`config.mk`:
```
export PLATFORM = asap7
export DESIGN_NAME = vec_magnitude_seq
export DESIGN_NICKNAME = d
export VERILOG_FILES = /design/src/rtl/vec_magnitude_seq_pkg.sv /design/src/rtl/vec_magnitude_seq_isqrt_step.sv /design/src/rtl/vec_magnitude_seq.sv
export SDC_FILE = /design/constraint.sdc
export NUM_CORES = 1
export LEC_CHECK = 0
export BUFFER_PORTS_ARGS = -buffer_cell BUFx2_ASAP7_75t_R
export CAP_MARGIN = 40
export CORE_AREA = 1 1 13.9 16.7
export CORNER = WC
export DETAILED_ROUTE_END_ITERATION = 12
export DIE_AREA = 0 0 14.9 17.7
export PLACE_DENSITY = 0.75
export REMOVE_ABC_BUFFERS = 1
export SKIP_CTS_REPAIR_TIMING = 1
export SKIP_LAST_GASP = 1
export SLEW_MARGIN = 20
export SYNTH_ARGS = -nofsm -noshare
export SYNTH_HDL_FRONTEND = slang
export SYNTH_SLANG_ARGS = --single-unit
export TNS_END_PERCENT = 30
```
`constraint.sdc`:
```
# times in ps, capacitances in fF
create_clock -name clk -period 850 [get_ports clk]
set_clock_uncertainty 5 [all_clocks]
set_input_delay 42.5 -clock clk [delete_from_list [all_inputs] [get_ports clk]]
set_output_delay 42.5 -clock clk [all_outputs]
set_load 1 [all_outputs]
```
`src/rtl/vec_magnitude_seq_pkg.sv`:
```
// ============================================================================
// Module : vec_mag_pkg
// Brief  : Shared FSM state type and latency/width helpers for vec_magnitude_seq
// Rev    : 1.0
// ============================================================================
`default_nettype none

package vec_mag_pkg;

    typedef enum logic [2:0] {
        IDLE = 3'd0,
        SQ_X = 3'd1,
        SQ_Y = 3'd2,
        SQRT = 3'd3,
        DONE = 3'd4
    } state_t;

    function automatic int lat_mag(input int w);
        return 3 * w + 1;
    endfunction

    function automatic int lat_sos(input int w);
        return 2 * w;
    endfunction

    function automatic int res_w(input int w);
        return 2 * w + 1;
    endfunction

endpackage

`default_nettype wire

```
`src/rtl/vec_magnitude_seq_isqrt_step.sv`:
```
// ============================================================================
// Module : isqrt_step
// Brief  : One restoring digit step of integer square root (two radicand bits)
// Rev    : 1.0
// ============================================================================
`default_nettype none

module isqrt_step #(
    parameter int WIDTH = 8
) (
    input  logic [WIDTH+2:0] rem_i,
    input  logic [WIDTH:0]   root_i,
    input  logic [1:0]       bits_i,
    output logic [WIDTH+2:0] rem_o,
    output logic [WIDTH:0]   root_o
);

    logic [WIDTH+2:0] w_rem_sh;
    logic [WIDTH+2:0] w_trial;
    logic             w_ge;

    // Remainder never exceeds 2*root, so the shifted value fits without loss.
    assign w_rem_sh = (rem_i << 2) | {{(WIDTH+1){1'b0}}, bits_i};
    assign w_trial  = {root_i, 2'b01};
    assign w_ge     = (w_rem_sh >= w_trial);

    assign rem_o  = w_ge ? (w_rem_sh - w_trial) : w_rem_sh;
    assign root_o = (root_i << 1) | {{WIDTH{1'b0}}, w_ge};

endmodule

`default_nettype wire

```
`src/rtl/vec_magnitude_seq.sv`:
```
// ============================================================================
// Module : vec_magnitude_seq
// Brief  : Multi-cycle floor(sqrt(x^2+y^2)) / x^2+y^2 engine, valid/ready I/O
// Rev    : 1.0
// ============================================================================
`default_nettype none

module vec_magnitude_seq
    import vec_mag_pkg::*;
#(
    parameter int WIDTH = 8
) (
    input  logic               clk,
    input  logic               rst,
    input  logic               in_valid,
    output logic               in_ready,
    input  logic [WIDTH-1:0]   in_x,
    input  logic [WIDTH-1:0]   in_y,
    input  logic               in_mode,
    output logic               out_valid,
    input  logic               out_ready,
    output logic [2*WIDTH:0]   out_result,
    output logic               out_mode,
    output logic               busy
);

    localparam int RES_W = res_w(WIDTH);
    localparam int REM_W = WIDTH + 3;
    localparam int RAD_W = 2 * WIDTH + 2;
    localparam int CNT_W = $clog2(WIDTH + 2);
    localparam logic [CNT_W-1:0] SQ_LAST = CNT_W'(WIDTH - 1);
    localparam logic [CNT_W-1:0] RT_LAST = CNT_W'(WIDTH);

    state_t                 state_q,  state_d;
    logic [CNT_W-1:0]       cnt_q,    cnt_d;
    logic [WIDTH-1:0]       y_q,      y_d;
    logic                   mode_q,   mode_d;
    logic [RES_W-1:0]       acc_q,    acc_d;
    logic [2*WIDTH-1:0]     mcand_q,  mcand_d;
    logic [WIDTH-1:0]       mplier_q, mplier_d;
    logic [RAD_W-1:0]       rad_q,    rad_d;
    logic [REM_W-1:0]       rem_q,    rem_d;
    logic [WIDTH:0]         root_q,   root_d;
    logic [RES_W-1:0]       res_q,    res_d;
    logic                   omode_q,  omode_d;

    logic [RES_W-1:0]       w_addend;
    logic [RES_W-1:0]       w_acc_sum;
    logic [REM_W-1:0]       w_rem_nxt;
    logic [WIDTH:0]         w_root_nxt;

    isqrt_step #(
        .WIDTH (WIDTH)
    ) u_isqrt_step (
        .rem_i  (rem_q),
        .root_i (root_q),
        .bits_i (rad_q[RAD_W-1 -: 2]),
        .rem_o  (w_rem_nxt),
        .root_o (w_root_nxt)
    );

    // Shift-add squaring: multiplicand walks left while multiplier walks right.
    assign w_addend  = mplier_q[0] ? {1'b0, mcand_q} : '0;
    assign w_acc_sum = acc_q + w_addend;

    assign in_ready   = (state_q == IDLE);
    assign busy       = (state_q != IDLE);
    assign out_valid  = (state_q == DONE);
    assign out_result = res_q;
    assign out_mode   = omode_q;

    always_comb begin
        state_d  = state_q;
        cnt_d    = cnt_q;
        y_d      = y_q;
        mode_d   = mode_q;
        acc_d    = acc_q;
        mcand_d  = mcand_q;
        mplier_d = mplier_q;
        rad_d    = rad_q;
        rem_d    = rem_q;
        root_d   = root_q;
        res_d    = res_q;
        omode_d  = omode_q;

        case (state_q)
            IDLE: begin
                if (in_valid) begin
                    mcand_d  = {{WIDTH{1'b0}}, in_x};
                    mplier_d = in_x;
                    y_d      = in_y;
                    mode_d   = in_mode;
                    acc_d    = '0;
                    cnt_d    = '0;
                    state_d  = SQ_X;
                end
            end
            SQ_X: begin
                acc_d    = w_acc_sum;
                mcand_d  = mcand_q << 1;
                mplier_d = mplier_q >> 1;
                cnt_d    = cnt_q + CNT_W'(1);
                if (cnt_q == SQ_LAST) begin
                    mcand_d  = {{WIDTH{1'b0}}, y_q};
                    mplier_d = y_q;
                    cnt_d    = '0;
                    state_d  = SQ_Y;
                end
            end
            SQ_Y: begin
                acc_d    = w_acc_sum;
                mcand_d  = mcand_q << 1;
                mplier_d = mplier_q >> 1;
                cnt_d    = cnt_q + CNT_W'(1);
                if (cnt_q == SQ_LAST) begin
                    cnt_d = '0;
                    if (mode_q) begin
                        res_d   = w_acc_sum;
                        omode_d = 1'b1;
                        state_d = DONE;
                    end else begin
                        rad_d   = {1'b0, w_acc_sum};
                        rem_d   = '0;
                        root_d  = '0;
                        state_d = SQRT;
                    end
                end
            end
            SQRT: begin
                rem_d  = w_rem_nxt;
                root_d = w_root_nxt;
                rad_d  = rad_q << 2;
                cnt_d  = cnt_q + CNT_W'(1);
                if (cnt_q == RT_LAST) begin
                    cnt_d   = '0;
                    res_d   = {{(RES_W-WIDTH-1){1'b0}}, w_root_nxt};
                    omode_d = 1'b0;
                    state_d = DONE;
                end
            end
            DONE: begin
                if (out_ready) begin
                    state_d = IDLE;
                end
            end
            default: begin
                state_d = IDLE;
            end
        endcase
    end

    always_ff @(posedge clk) begin
        if (rst) begin
            state_q  <= IDLE;
            cnt_q    <= '0;
            y_q      <= '0;
            mode_q   <= 1'b0;
            acc_q    <= '0;
            mcand_q  <= '0;
            mplier_q <= '0;
            rad_q    <= '0;
            rem_q    <= '0;
            root_q   <= '0;
            res_q    <= '0;
            omode_q  <= 1'b0;
        end else begin
            state_q  <= state_d;
            cnt_q    <= cnt_d;
            y_q      <= y_d;
            mode_q   <= mode_d;
            acc_q    <= acc_d;
            mcand_q  <= mcand_d;
            mplier_q <= mplier_d;
            rad_q    <= rad_d;
            rem_q    <= rem_d;
            root_q   <= root_d;
            res_q    <= res_d;
            omode_q  <= omode_d;
        end
    end

endmodule

`default_nettype wire

```
==> results of run 1 <==
==> metrics by stage <==
step	TNS [ps]	instances	utilization (%)	total power, mW
floorplan	-147.0	760	-	0.2789
detailed placement	0	926	55.40	0.3047
global route	0	962	57.17	0.3775
global placement	0	924	55.28	0.3018
CTS	0	942	56.44	0.3653
finish	0	962	57.17	0.3659
==> cell type report <==
type | count | area [µm²] | share of cell area, %
clock buffers | 10 | 1.035 | 0.9154
repair buffers | 72 | 5.395 | 4.771
clock inverters | 6 | 1.021 | 0.9025
multi-input cells | 578 | 66.76 | 59.04
flip-flops and latches | 111 | 32.40 | 28.65
inverters | 71 | 3.149 | 2.785
well taps | 114 | 3.324 | 2.940
==> logic make-up (layout without fill, tap and decap cells) <==
group                      Yosys count  after routing
AOI/OAI and AO/OA                  254            254
xor gates and xnor gates            50             50
adders and majority gates           15             15
buffers and inverters              167            159
DFF                                111            111
and+or+nand+nor                    259            259
==> registers in the layout, summed over array words and instances, names as in the netlist <==
register and flops:
acc_q 17, cnt_q 4, mcand_q 16, mode_q 1, mplier_q 8, out_mode 1
out_result 17, rad_q 18, rem_q 9, root_q 9, state_q 3, y_q 8
==> worst max path at each step <==
stage,cells after the start,end,start
after global routing,9,out_result[16],mplier_q[0]
after global placement,9,out_result[16],mplier_q[0]
after floorplan,10,out_result[16],mplier_q[0]
after detailed placement,10,out_result[16],mplier_q[0]
after CTS,10,out_result[16],mplier_q[0]
final,9,out_result[16],mplier_q[0]
==> routing by layer <==
metal | up-vias | GRT usage (%)
M3 | 365 | 20.08
M2 | 4235 | 20.49
M7 | - | 0
M5 | 0 | 2.185
M6 | 0 | 0
M1 | 2947 | -
M4 | 43 | 1.674
==> report_power, final <==
part | leakage [nW] | switching [mW] | internal (mW) | total, mW
registers | 288 | 0.0188 | 0.145 | 0.164
clock network | 27.6 | 0.0444 | 0.0208 | 0.0652
logic | 1130 | 0.0787 | 0.0570 | 0.137
total | 1450 | 0.142 | 0.223 | 0.366
==> cell usage in the layout (no fill, tap or decap), types with 31 or more instances in the layout <==
cell and instances:
AND2x2 47, AND3x1 32, BUFx2 68, DFFHQNx1 110
INVx1 69, NAND2x1 61, NOR2x1 42, OA211x2 31
OA21x2 45, OAI22x1 34, XNOR2x2 35
==> impl.org, run 1 <==
** Finish
- Counting the fill cells in the layout gives 1,005.
- Ratio of cells with drive above 1 in the final layout :: 37.74%
- Cell area after layout :: roughly 110 µm²
- 0 antenna diodes ended up in the layout.
- Area grow syn2layout :: 2.864%
- Number of nets in the layout :: slightly below 900

** Yosys
- Averaged over all synthesized cells, the footprint is about 0.13 µm².
- Number of different library cells in the post-synthesis netlist :: 43
- Area share of xor/xnor cells in the synthesized design :: approximately 7.3%
- Fraction of the mapped netlist area in compound gates :: 30.19%
- #FFs+latches synth :: 111
- Most common cell in the synthesized netlist :: DFFHQNx1
- For this run, the number of Yosys warnings is 1.
- Post-synthesis adder-cell area fraction :: 1.989%
- Share of flip-flops with an asynchronous set or reset :: 0%
- Area leader, netlist :: DFFHQNx1
- Synthesis produced a netlist whose cell count is 856.
- Combinational family with the most area after synthesis :: compound AO/OA/AOI/OAI gates
- Register area share after synthesis :: ~29%
- In the synthesized netlist, the cells that appear most often are DFFHQNx1, BUFx2, INVx1.
- Leading post-synthesis cells by cell area :: DFFHQNx1, XNOR2x2, BUFx2
- After synthesis the cells add up to 109.9 µm².
- In the synthesized netlist the dominant register cell turns out to be DFFHQNx1.
- Fraction of the mapped netlist area in simple logic gates :: around a fifth
- Fraction of synthesized cell area taken by the top area cell type :: 29.44%

** Min path
- Cell count of the worst hold path :: 2
- The tightest min-delay check is of the in2reg type.
- Worst hold start :: rst
- End point of the worst hold path :: mcand_q[1]

** Critical path
- For this design, the slowest cell found on the critical path is DFFHQNx3.
- STA classifies the critical path endpoint as a register.
- CP max FO :: 61
- In this run the register-to-register setup slack is 200 ps.
- STA puts the critical path data required time at between 900 and 1000 ps.
- The most numerous cell type found on the critical path is OR4x1.
- Critical Path Start Type :: register
- The setup path with the least slack is of type reg2reg.
- In this run the critical register-to-register path is launched from mplier_q[0].
- Data arrival time of the critical path :: approximately 720 ps
- On the worst path, the slowest cell contributes a delay of 126 ps.
- Crit path buffers/inverters :: 2
- The endpoint identified for the worst register-to-register timing path is out_result[16].
- In this design, the largest share of critical-path delay is due to compound AO/OA/AOI/OAI gates.
- Worst-path cell chain :: BUFx5, OR4x1, OA21x2, OR4x1, AND4x1, OA211x2, OA31x2, INVx1, AO221x1
- Counting cells, the worst reg-to-reg path comes to 9.

** Floorplan
- Initial Utilization :: 55.58%
- Placeable Area :: 197.8 µm²
- In this run the count of I/O pins placed on the die edge is 42.
- The floorplan step defined a die boundary enclosing 263.7 µm².
- Row Count :: 57
- Measured along the y axis, the die boundary spans 17.70 µm.
- Die boundary width :: 14.90 µm

** Timing
- RSZ-0062 raised after global routing :: no
- Static timing analysis puts the maximum clock frequency at about 1500 MHz.
- At the pin with the least slew margin, the transition time is around 250 ps.
- Worst-case setup margin in the final layout :: 200.3 ps
- Subtracting the final worst setup slack from the clock period gives 649.7 ps.
- Hold_ws :: 15.77 ps
- The hold violation total from the final report was 0.
- Final Max Slew Viols :: 0
- Total setup violations reported at the end of the flow :: 0
- Rel. slew slack :: a little under a quarter
- Period Utilization, post-route :: around three quarters

** Routing
- Per-cell via count in the routed design :: 7.890
- For this block, the routed nets add up to 2041 µm of wire.
- For this run, design rule violations remaining after detail routing come to 0.
- Top routing layer in use :: M5
- The detailed router put a total of 768 µm of wire on M2.
- For this run, the detailed router's first-pass iteration total came to 4.
- The count of nets left with antenna violations once routing finished came out at 0.
- Dividing the detail-routed wire length by the instance count gives ~2.1 µm.
- Number of DRC violations after detailed-routing iteration 0 :: 184
- DR WL M3 :: approximately 1100 µm
- Routed via count :: 7,590
- Detailed-routed wire length on M4 :: 118 µm

** Global routing
- Global Route Usage Sum :: 9.214%
- Global-route wire length before repair :: 3259 µm
- The via count of the first global-routing pass came to ~6.8k.
- Remaining global-route overflow :: 0
- Pin count of the biggest net entering global routing :: just over 60

** CTS
- Clock-pin slew was measured on the worst setup and hold paths at 52 ps.
- CTS Root Buffer Type :: BUFx4
- CTS max path bufs :: 2
- TritonCTS clock tree :: done
- The later pin in the worst-skew pair is clocked with a latency of 102 ps.
- Number of H-tree levels :: 3
- Sink Count :: between 100 and 150
- Total clock buffers created by CTS :: 9

** Placement
- Timing analysis after detailed placement gives a worst setup slack of about 230 ps.
- At the end of routability-driven placement, the weighted congestion stood at 0.5908.
- During placement, the flow inserted port buffers numbering 41.
- Area after detailed placement :: 109.6 µm²
- Summed over all nets, the half-perimeter wirelength after detailed placement is 1488 µm.

** Pwr
- For this design the static power due to leakage is roughly 1400 nW.
- Worst VDD drop :: 1958 µV
- Areal power density over the cells :: 3236 nW/µm²

** Outcome
- The flow ran to the end, and the final reports show no timing, DRC or antenna violations.

** Run
- Max_cap viols :: 0
(Power assumes the default switching activity.)
==> inputs of run 2 (changes only) <==
clock period = 620 ps   (was 850 ps; I/O delays follow)
==> impl.org, run 2 (synthesis results as in run 1) <==
** Critical path
- Data arrival time of the critical path :: 705 ps
- STA classifies the critical path endpoint as a register.
- CP max FO :: 4
- Critical Setup Path Class :: reg2reg
- The largest single stage delay on the critical path is 126 ps.
- STA classifies the critical path startpoint as a register.
- Start of the worst register-to-register path :: mplier_q[0]
- In this run the register-to-register setup slack is -10 ps.
- STA puts the critical path data required time at 695 ps.
- Master of the slowest instance on the critical path :: DFFHQNx3
- Worst-path cell chain :: OR3x1, FAx1, INVx1, OR3x1, OA211x2, AO21x2, AO22x2, XOR2x2, AND2x2, OA211x2
- Number of cells traversed by the worst register-to-register path :: 10
- The endpoint identified for the worst register-to-register timing path is rad_q[8].

** Timing
- Subtracting the final worst setup slack from the clock period gives 630.2 ps.
- Number of failing hold endpoints at the final stage :: 0
- Period Utilization, post-route :: 101.6%
- Setup violations remaining at the end of the flow were counted as 14.
- Hold timing on the final database bottoms out at a slack of 8.214 ps.
- Setup repair after global routing could not meet its margin everywhere.
- At the pin with the least slew margin, the transition time is approximately 200 ps.
- After layout, the worst setup slack is -10.18 ps.
- Rel. slew slack :: 37.94%
- For this run, the top clock speed supported by timing is around 1600 MHz.
- The final max-slew violation count came to 0.

** Min path
- Worst hold start :: rst
- End point of the worst hold path :: acc_q[5]
- Hold/Removal Path Class :: in2reg
- Cell count of the worst hold path :: 3

** Floorplan
- Row Count :: 57
- The die covers 263.7 µm².
- For this configuration, the core starts out at a cell density of about 56%.
- Placeable Area :: 197.8 µm²
- Pin placement for this block handled 42 I/O pins.
- From left edge to right edge, the die measures 14.90 µm.
- Die outline height :: 17.70 µm

** Finish
- Non-filler instance count after layout :: 987
- Most frequent cells in the layout :: DFFHQNx1, BUFx2, INVx1
- Most common library cell in the layout ignoring fill and taps :: DFFHQNx1
- The finished cells cover roughly 110 µm².
- In the final layout, the multi-input gates occupy 66.82 µm².
- After the last flow step, the layout net total stands at between 800 and 900.
- The sequential cells in the finished layout cover a total of 32.40 µm².
- Register bank with the most flops :: rad_q
- From synthesis to final layout, the design area changed by 4.496%.
- Number of fillers in the final layout :: around 990
- The number of antenna diodes in the final layout is 0.
- Ratio of cells with drive above 1 in the final layout :: 39.75%
- Flip-flop count of the largest register, all copies and words added :: 18

** CTS
- Clk Latency, worst-skew pair :: 102 ps
- The root buffer cell chosen for the clock tree is BUFx4.
- CTS max path bufs :: 2
- Buffers inserted during clock tree synthesis total 9.
- Number of H-tree levels :: 3
- TritonCTS built the clock tree.
- Sink Count :: 111
- Clock-pin slew was measured on the worst setup and hold paths at 50 ps.

** Placement
- Final weighted congestion in routability-driven placement :: 0.5964
- In this run the tool buffered the top-level ports with 41 buffer cells.
- Summing all placed instances gives a cell area of 111.0 µm².
- Total half-perimeter wirelength after legalization and detailed placement :: 1541 µm
- Timing analysis after detailed placement gives a worst setup slack of -3.382 ps.
- Post-Place Cells :: roughly 950

** Pwr
- Fraction of power consumed by the clock network :: 18.2%
- Part of the total power dissipated in combinational logic :: 38.9%
- Summed over all cells, the static leakage comes to 1488 nW.
- Cell internal power was estimated by the tool at 0.3154 mW.
- Power spread over the standard cell area amounts to 4445 nW/µm².
- Net switching is 37.93% of the power.
- Power dissipated by switching net loads :: just under 0.2 mW
- Sequential group share of total power :: 43.0%
- Worst VDD drop :: between 1500 and 2000 µV

** Routing
- Routed via count :: 7,551
- Using the TritonRoute via totals, the vias-per-cell ratio works out to 7.650.
- Final ANT Viol Nets :: 0
- The first routing iteration left 195 violations.
- Routed WL :: 2078 µm
- Routed wire length per instance :: roughly 2.1 µm
- Number of iterations in the first detailed-routing pass :: 4
- DRC errors left :: 0

** Outcome
- Run status :: complete, but fails checks
- Failing checks :: setup timing

** Run
- Max_cap viols :: 0

** Global routing
- After global routing the overflow that remains totals 0.
- The via count of the first global-routing pass was ~7k.
- Global-route wire length before repair :: 3330 µm
- Global routing consumed, over all layers together, 9.397% of the routing resources.
- Entering global routing, the biggest net connects 55 pins.
run 2: routing by layer:
layer	track usage (%)	wire length, µm	part of all wire, %
M2	20.57	766	37
M7	0	0	0
M5	2.124	40	1.9
M3	20.95	1149	55
M6	0	0	0
M4	1.570	122	5.9
run 2: layout make-up:
class	instances	area share [%]
multi-input combinational	578	58.17
sequential	111	28.20
timing repair buffer	97	6.422
tap	114	2.894
inverter	71	2.754
clock buffer	12	1.180
clock inverter	4	0.3808
run 2: power groups by stage:
stage	clock, mW	sequential (mW)	combinational (mW)
floorplan	0	0.237	0.145
global placement	0	0.227	0.192
detailed placement	0	0.227	0.194
CTS	0.0929	0.219	0.194
finish	0.0927	0.219	0.199
global route	0.0976	0.221	0.208
run 2: worst max-delay path by stage:
stage / from / end / slack (ps) / depth (start not counted)
5_1_grt: mplier_q[0] / rad_q[8] / -21 / 10
3_3_place_gp: mplier_q[0] / out_result[16] / 8 / 10
6_report: mplier_q[0] / rad_q[8] / -10 / 10
3_5_place_dp: mplier_q[0] / out_result[16] / -3 / 10
2_1_floorplan: mplier_q[0] / out_result[16] / -264 / 10
4_1_cts: mplier_q[0] / out_result[16] / -13 / 10
run 2: worst max-delay path, delay by kind of cell (launching register included):
family                   cells  cell delay [ps]
AO/OA/AOI/OAI                4              191
AND/OR/NAND/NOR              3              148
flip-flops                   1              126
XOR/XNOR                     1               51
adder cells (fa/ha/maj)      1               50
buffers and inverters        1               38
run 2: through the flow:
| stage | setup TNS [ps] | power [mW] | utilization, % |
|---|---|---|---|
| 4_1_cts | -60.11 | 0.5064 | 57.05 |
| 6_report | -60.37 | 0.5106 | 58.08 |
| 3_3_place_gp | 0 | 0.4183 | 56.14 |
| 2_1_floorplan | -8461 | 0.3818 | - |
| 3_5_place_dp | -3.583 | 0.4209 | 56.14 |
| 5_1_grt | -236.1 | 0.5262 | 58.08 |
==> inputs of run 3 (changes only) <==
BUFFER_PORTS_ARGS = -buffer_cell BUFx4_ASAP7_75t_R   (was -buffer_cell BUFx2_ASAP7_75t_R)
==> impl.org, run 3 (synthesis results as in run 1) <==
** Pwr
- Sequential group share of total power :: 41.5%
- Part of the total power dissipated in combinational logic :: 37.7%
- In this run the power spent charging and discharging nets is 0.1940 mW.
- Switching share of total power :: 36.53%
- Across the VDD grid, the largest voltage drop is ~2500 µV.
- Cell internal power was estimated by the tool at 0.3355 mW.
- Summing internal, switching and leakage power gives 0.5310 mW.
- Areal power density over the cells :: 4542 nW/µm²
- Summed over all cells, the static leakage comes to roughly 1600 nW.
- Fraction of power consumed by the clock network :: 20.8%

** Finish
- Compared with the post-synthesis result, the final layout area differs by 6.339%.
- Diodes inserted :: 0
- The library cell used most frequently in the layout, excluding fill and tap cells, is DFFHQNx1.
- The register with the most flip-flops in the layout has 18 of them.
- Ratio of cells with drive above 1 in the final layout :: 39.82%
- Most frequent cells in the layout :: DFFHQNx1, INVx1, NAND2x1
- rad_q holds more flip-flops than any other register.
- After routing the design area is about 120 µm².
- The net count of the finished layout is slightly below 900.

** CTS
- Sink Count :: 111
- Total clock buffers created by CTS :: 9
- The H-tree was split into 3 levels.
- Clk Latency, worst-skew pair :: 102 ps
- CTS max path bufs :: 2
- In this run the clock root is driven by a BUFx4.
- Clk slew on worst S/H paths :: 52 ps
- TritonCTS built the clock tree.

** Critical path
- Critical Path Start Type :: register
- Source of the critical timing path :: mplier_q[0]
- Capturing point of the worst reg2reg path :: rad_q[8]
- Kind of end point of the critical path :: register
- Start of the worst register-to-register path :: mplier_q[0]
- The worst setup path is of the reg2reg kind.
- For the worst flop-to-flop path, the logic depth is 11.
- STA puts the critical path data required time at 696 ps.
- Data on the critical path arrives at its endpoint at 695 ps.
- Along the worst path, the maximum fanout reaches 4.
- For flop-to-flop paths, the worst setup slack is around 0.57 ps.
- Destination of the critical timing path :: rad_q[8]

** Timing
- Period Utilization, post-route :: 99.91%
- Total setup violations reported at the end of the flow :: 0
- TNS Setup :: 0 ps
- Hold timing on the final database bottoms out at a slack of 4.698 ps.
- Min Clock Period, post-route :: between 600 and 700 ps
- Measured slew at the worst slew-check pin :: 249.9 ps
- Rel. slew slack :: 21.90%
- Upper clock frequency limit :: 1614 MHz
- Number of failing hold endpoints at the final stage :: 0
- RSZ-0062 raised after global routing :: yes
- Final Max Slew Viols :: 0

** Routing
- Signal routing reaches up to M5.
- DRC errors left :: 0
- Number of DRC violations after detailed-routing iteration 0 :: between 200 and 250
- The final route contains 7,595 vias.
- Final ANT Viol Nets :: 0
- Detailed-routed wire length on M4 :: 125 µm
- In the routed layout, each cell is associated on average with a via count of slightly below 8.
- The routed design has 2094 µm of wire.
- For this run, the detailed router's first-pass iteration total came to 4.
- The detailed router put a total of 778 µm of wire on M2.
- After detailed routing, the M3 layer carries between 1000 and 1500 µm of wire.
- Routed wire length per instance :: 2.119 µm

** Global routing
- Number of global-route vias before repair :: 7,119
- Remaining global-route overflow :: 0
- Pin count of the biggest net entering global routing :: 62
- For this run, the total global-route usage over all layers was measured as a little under a tenth.
- Global-route wire length before repair :: roughly 3400 µm

** Floorplan
- In this run the standard cell core region covers 197.8 µm².
- Row Count :: 57
- Die outline height :: approximately 18 µm
- During I/O placement, the number of pins put on the boundary was 42.
- Initial Utilization :: between 50% and 60%
- Die boundary width :: 14.90 µm
- The floorplan step defined a die boundary enclosing 263.7 µm².

** Placement
- Port buffering added 41 buffers.
- In this run the cell area measured after placement is approximately 110 µm².
- Detailed placement ended at an HPWL of 1551 µm.
- The congestion estimate from routability-driven global placement came to 0.5798.

** Outcome
- Run status :: complete, no violations

** Run
- Max_cap viols :: 0

** Min path
- Hold/Removal Path Class :: in2reg
run 3: cell count changes in the layout (fill, tap and decap cells not counted):
| cell | previous run | this run |
|---|---|---|
| BUFx4f | 4 | 1 |
| INVx2 | 2 | 3 |
| BUFx6f | 0 | 3 |
| BUFx4 | 9 | 50 |
| CKINVDCx8 | 0 | 1 |
| BUFx3 | 5 | 3 |
| INVx6 | 2 | 0 |
| BUFx24 | 0 | 2 |
| BUFx8 | 1 | 0 |
| INVx5 | 2 | 1 |
| BUFx2 | 88 | 51 |
| BUFx5 | 1 | 0 |
run 3: critical path: stages, from the launching register on:
cell,delay [ps]
DFFHQNx3,119
BUFx6f,37
OR2x2,38
FAx1,43
INVx1,38
OR3x1,47
OA211x2,57
AO21x2,49
AO22x2,43
XOR2x2,51
AND2x2,31
OA211x2,38
run 3: worst min path at each step:
stage                         from          end  depth (start not counted)
after floorplan                rst    acc_q[12]                          1
after global placement    rem_q[8]     rem_q[8]                          1
after detailed placement  rem_q[8]     rem_q[8]                          1
after CTS                  in_y[0]       y_q[0]                          2
after global routing       in_y[4]       y_q[4]                          3
final                      in_x[7]  mplier_q[7]                          4
run 3: cell type report:
| class | count | area (µm²) |
|---|---|---|
| timing repair buffer | 98 | 8.733 |
| tap | 114 | 3.324 |
| sequential | 111 | 32.40 |
| inverter | 71 | 3.149 |
| fill | 987 | 80.89 |
| clock inverter | 3 | 0.4957 |
| multi-input combinational | 578 | 66.82 |
| clock buffer | 13 | 1.983 |
run 3: routing by layer:
layer  vias to the layer above  track usage [%]
M3                         338            21.30
M1                        2998                -
M5                           0            2.552
M2                        4212            20.89
M4                          47            1.140
M7                           -                0
M6                           0                0
run 3: metrics by stage:
| stage | cells | utilization [%] | setup slack (ps) |
|---|---|---|---|
| finish | 988 | 59.10 | 0.5656 |
| global route | 988 | 59.10 | -7.408 |
| CTS | 964 | 58.08 | -14.59 |
| detailed placement | 948 | 56.83 | -4.033 |
| global placement | 948 | 56.83 | 7.673 |
| floorplan | 760 | - | -263.9 |
run 3: power by group through the flow:
stage | registers, mW | clock network [mW] | logic (mW)
floorplan | 0.237 | 0 | 0.145
global placement | 0.228 | 0 | 0.193
detailed placement | 0.228 | 0 | 0.195
CTS | 0.221 | 0.111 | 0.196
global route | 0.222 | 0.116 | 0.209
finish | 0.220 | 0.110 | 0.200
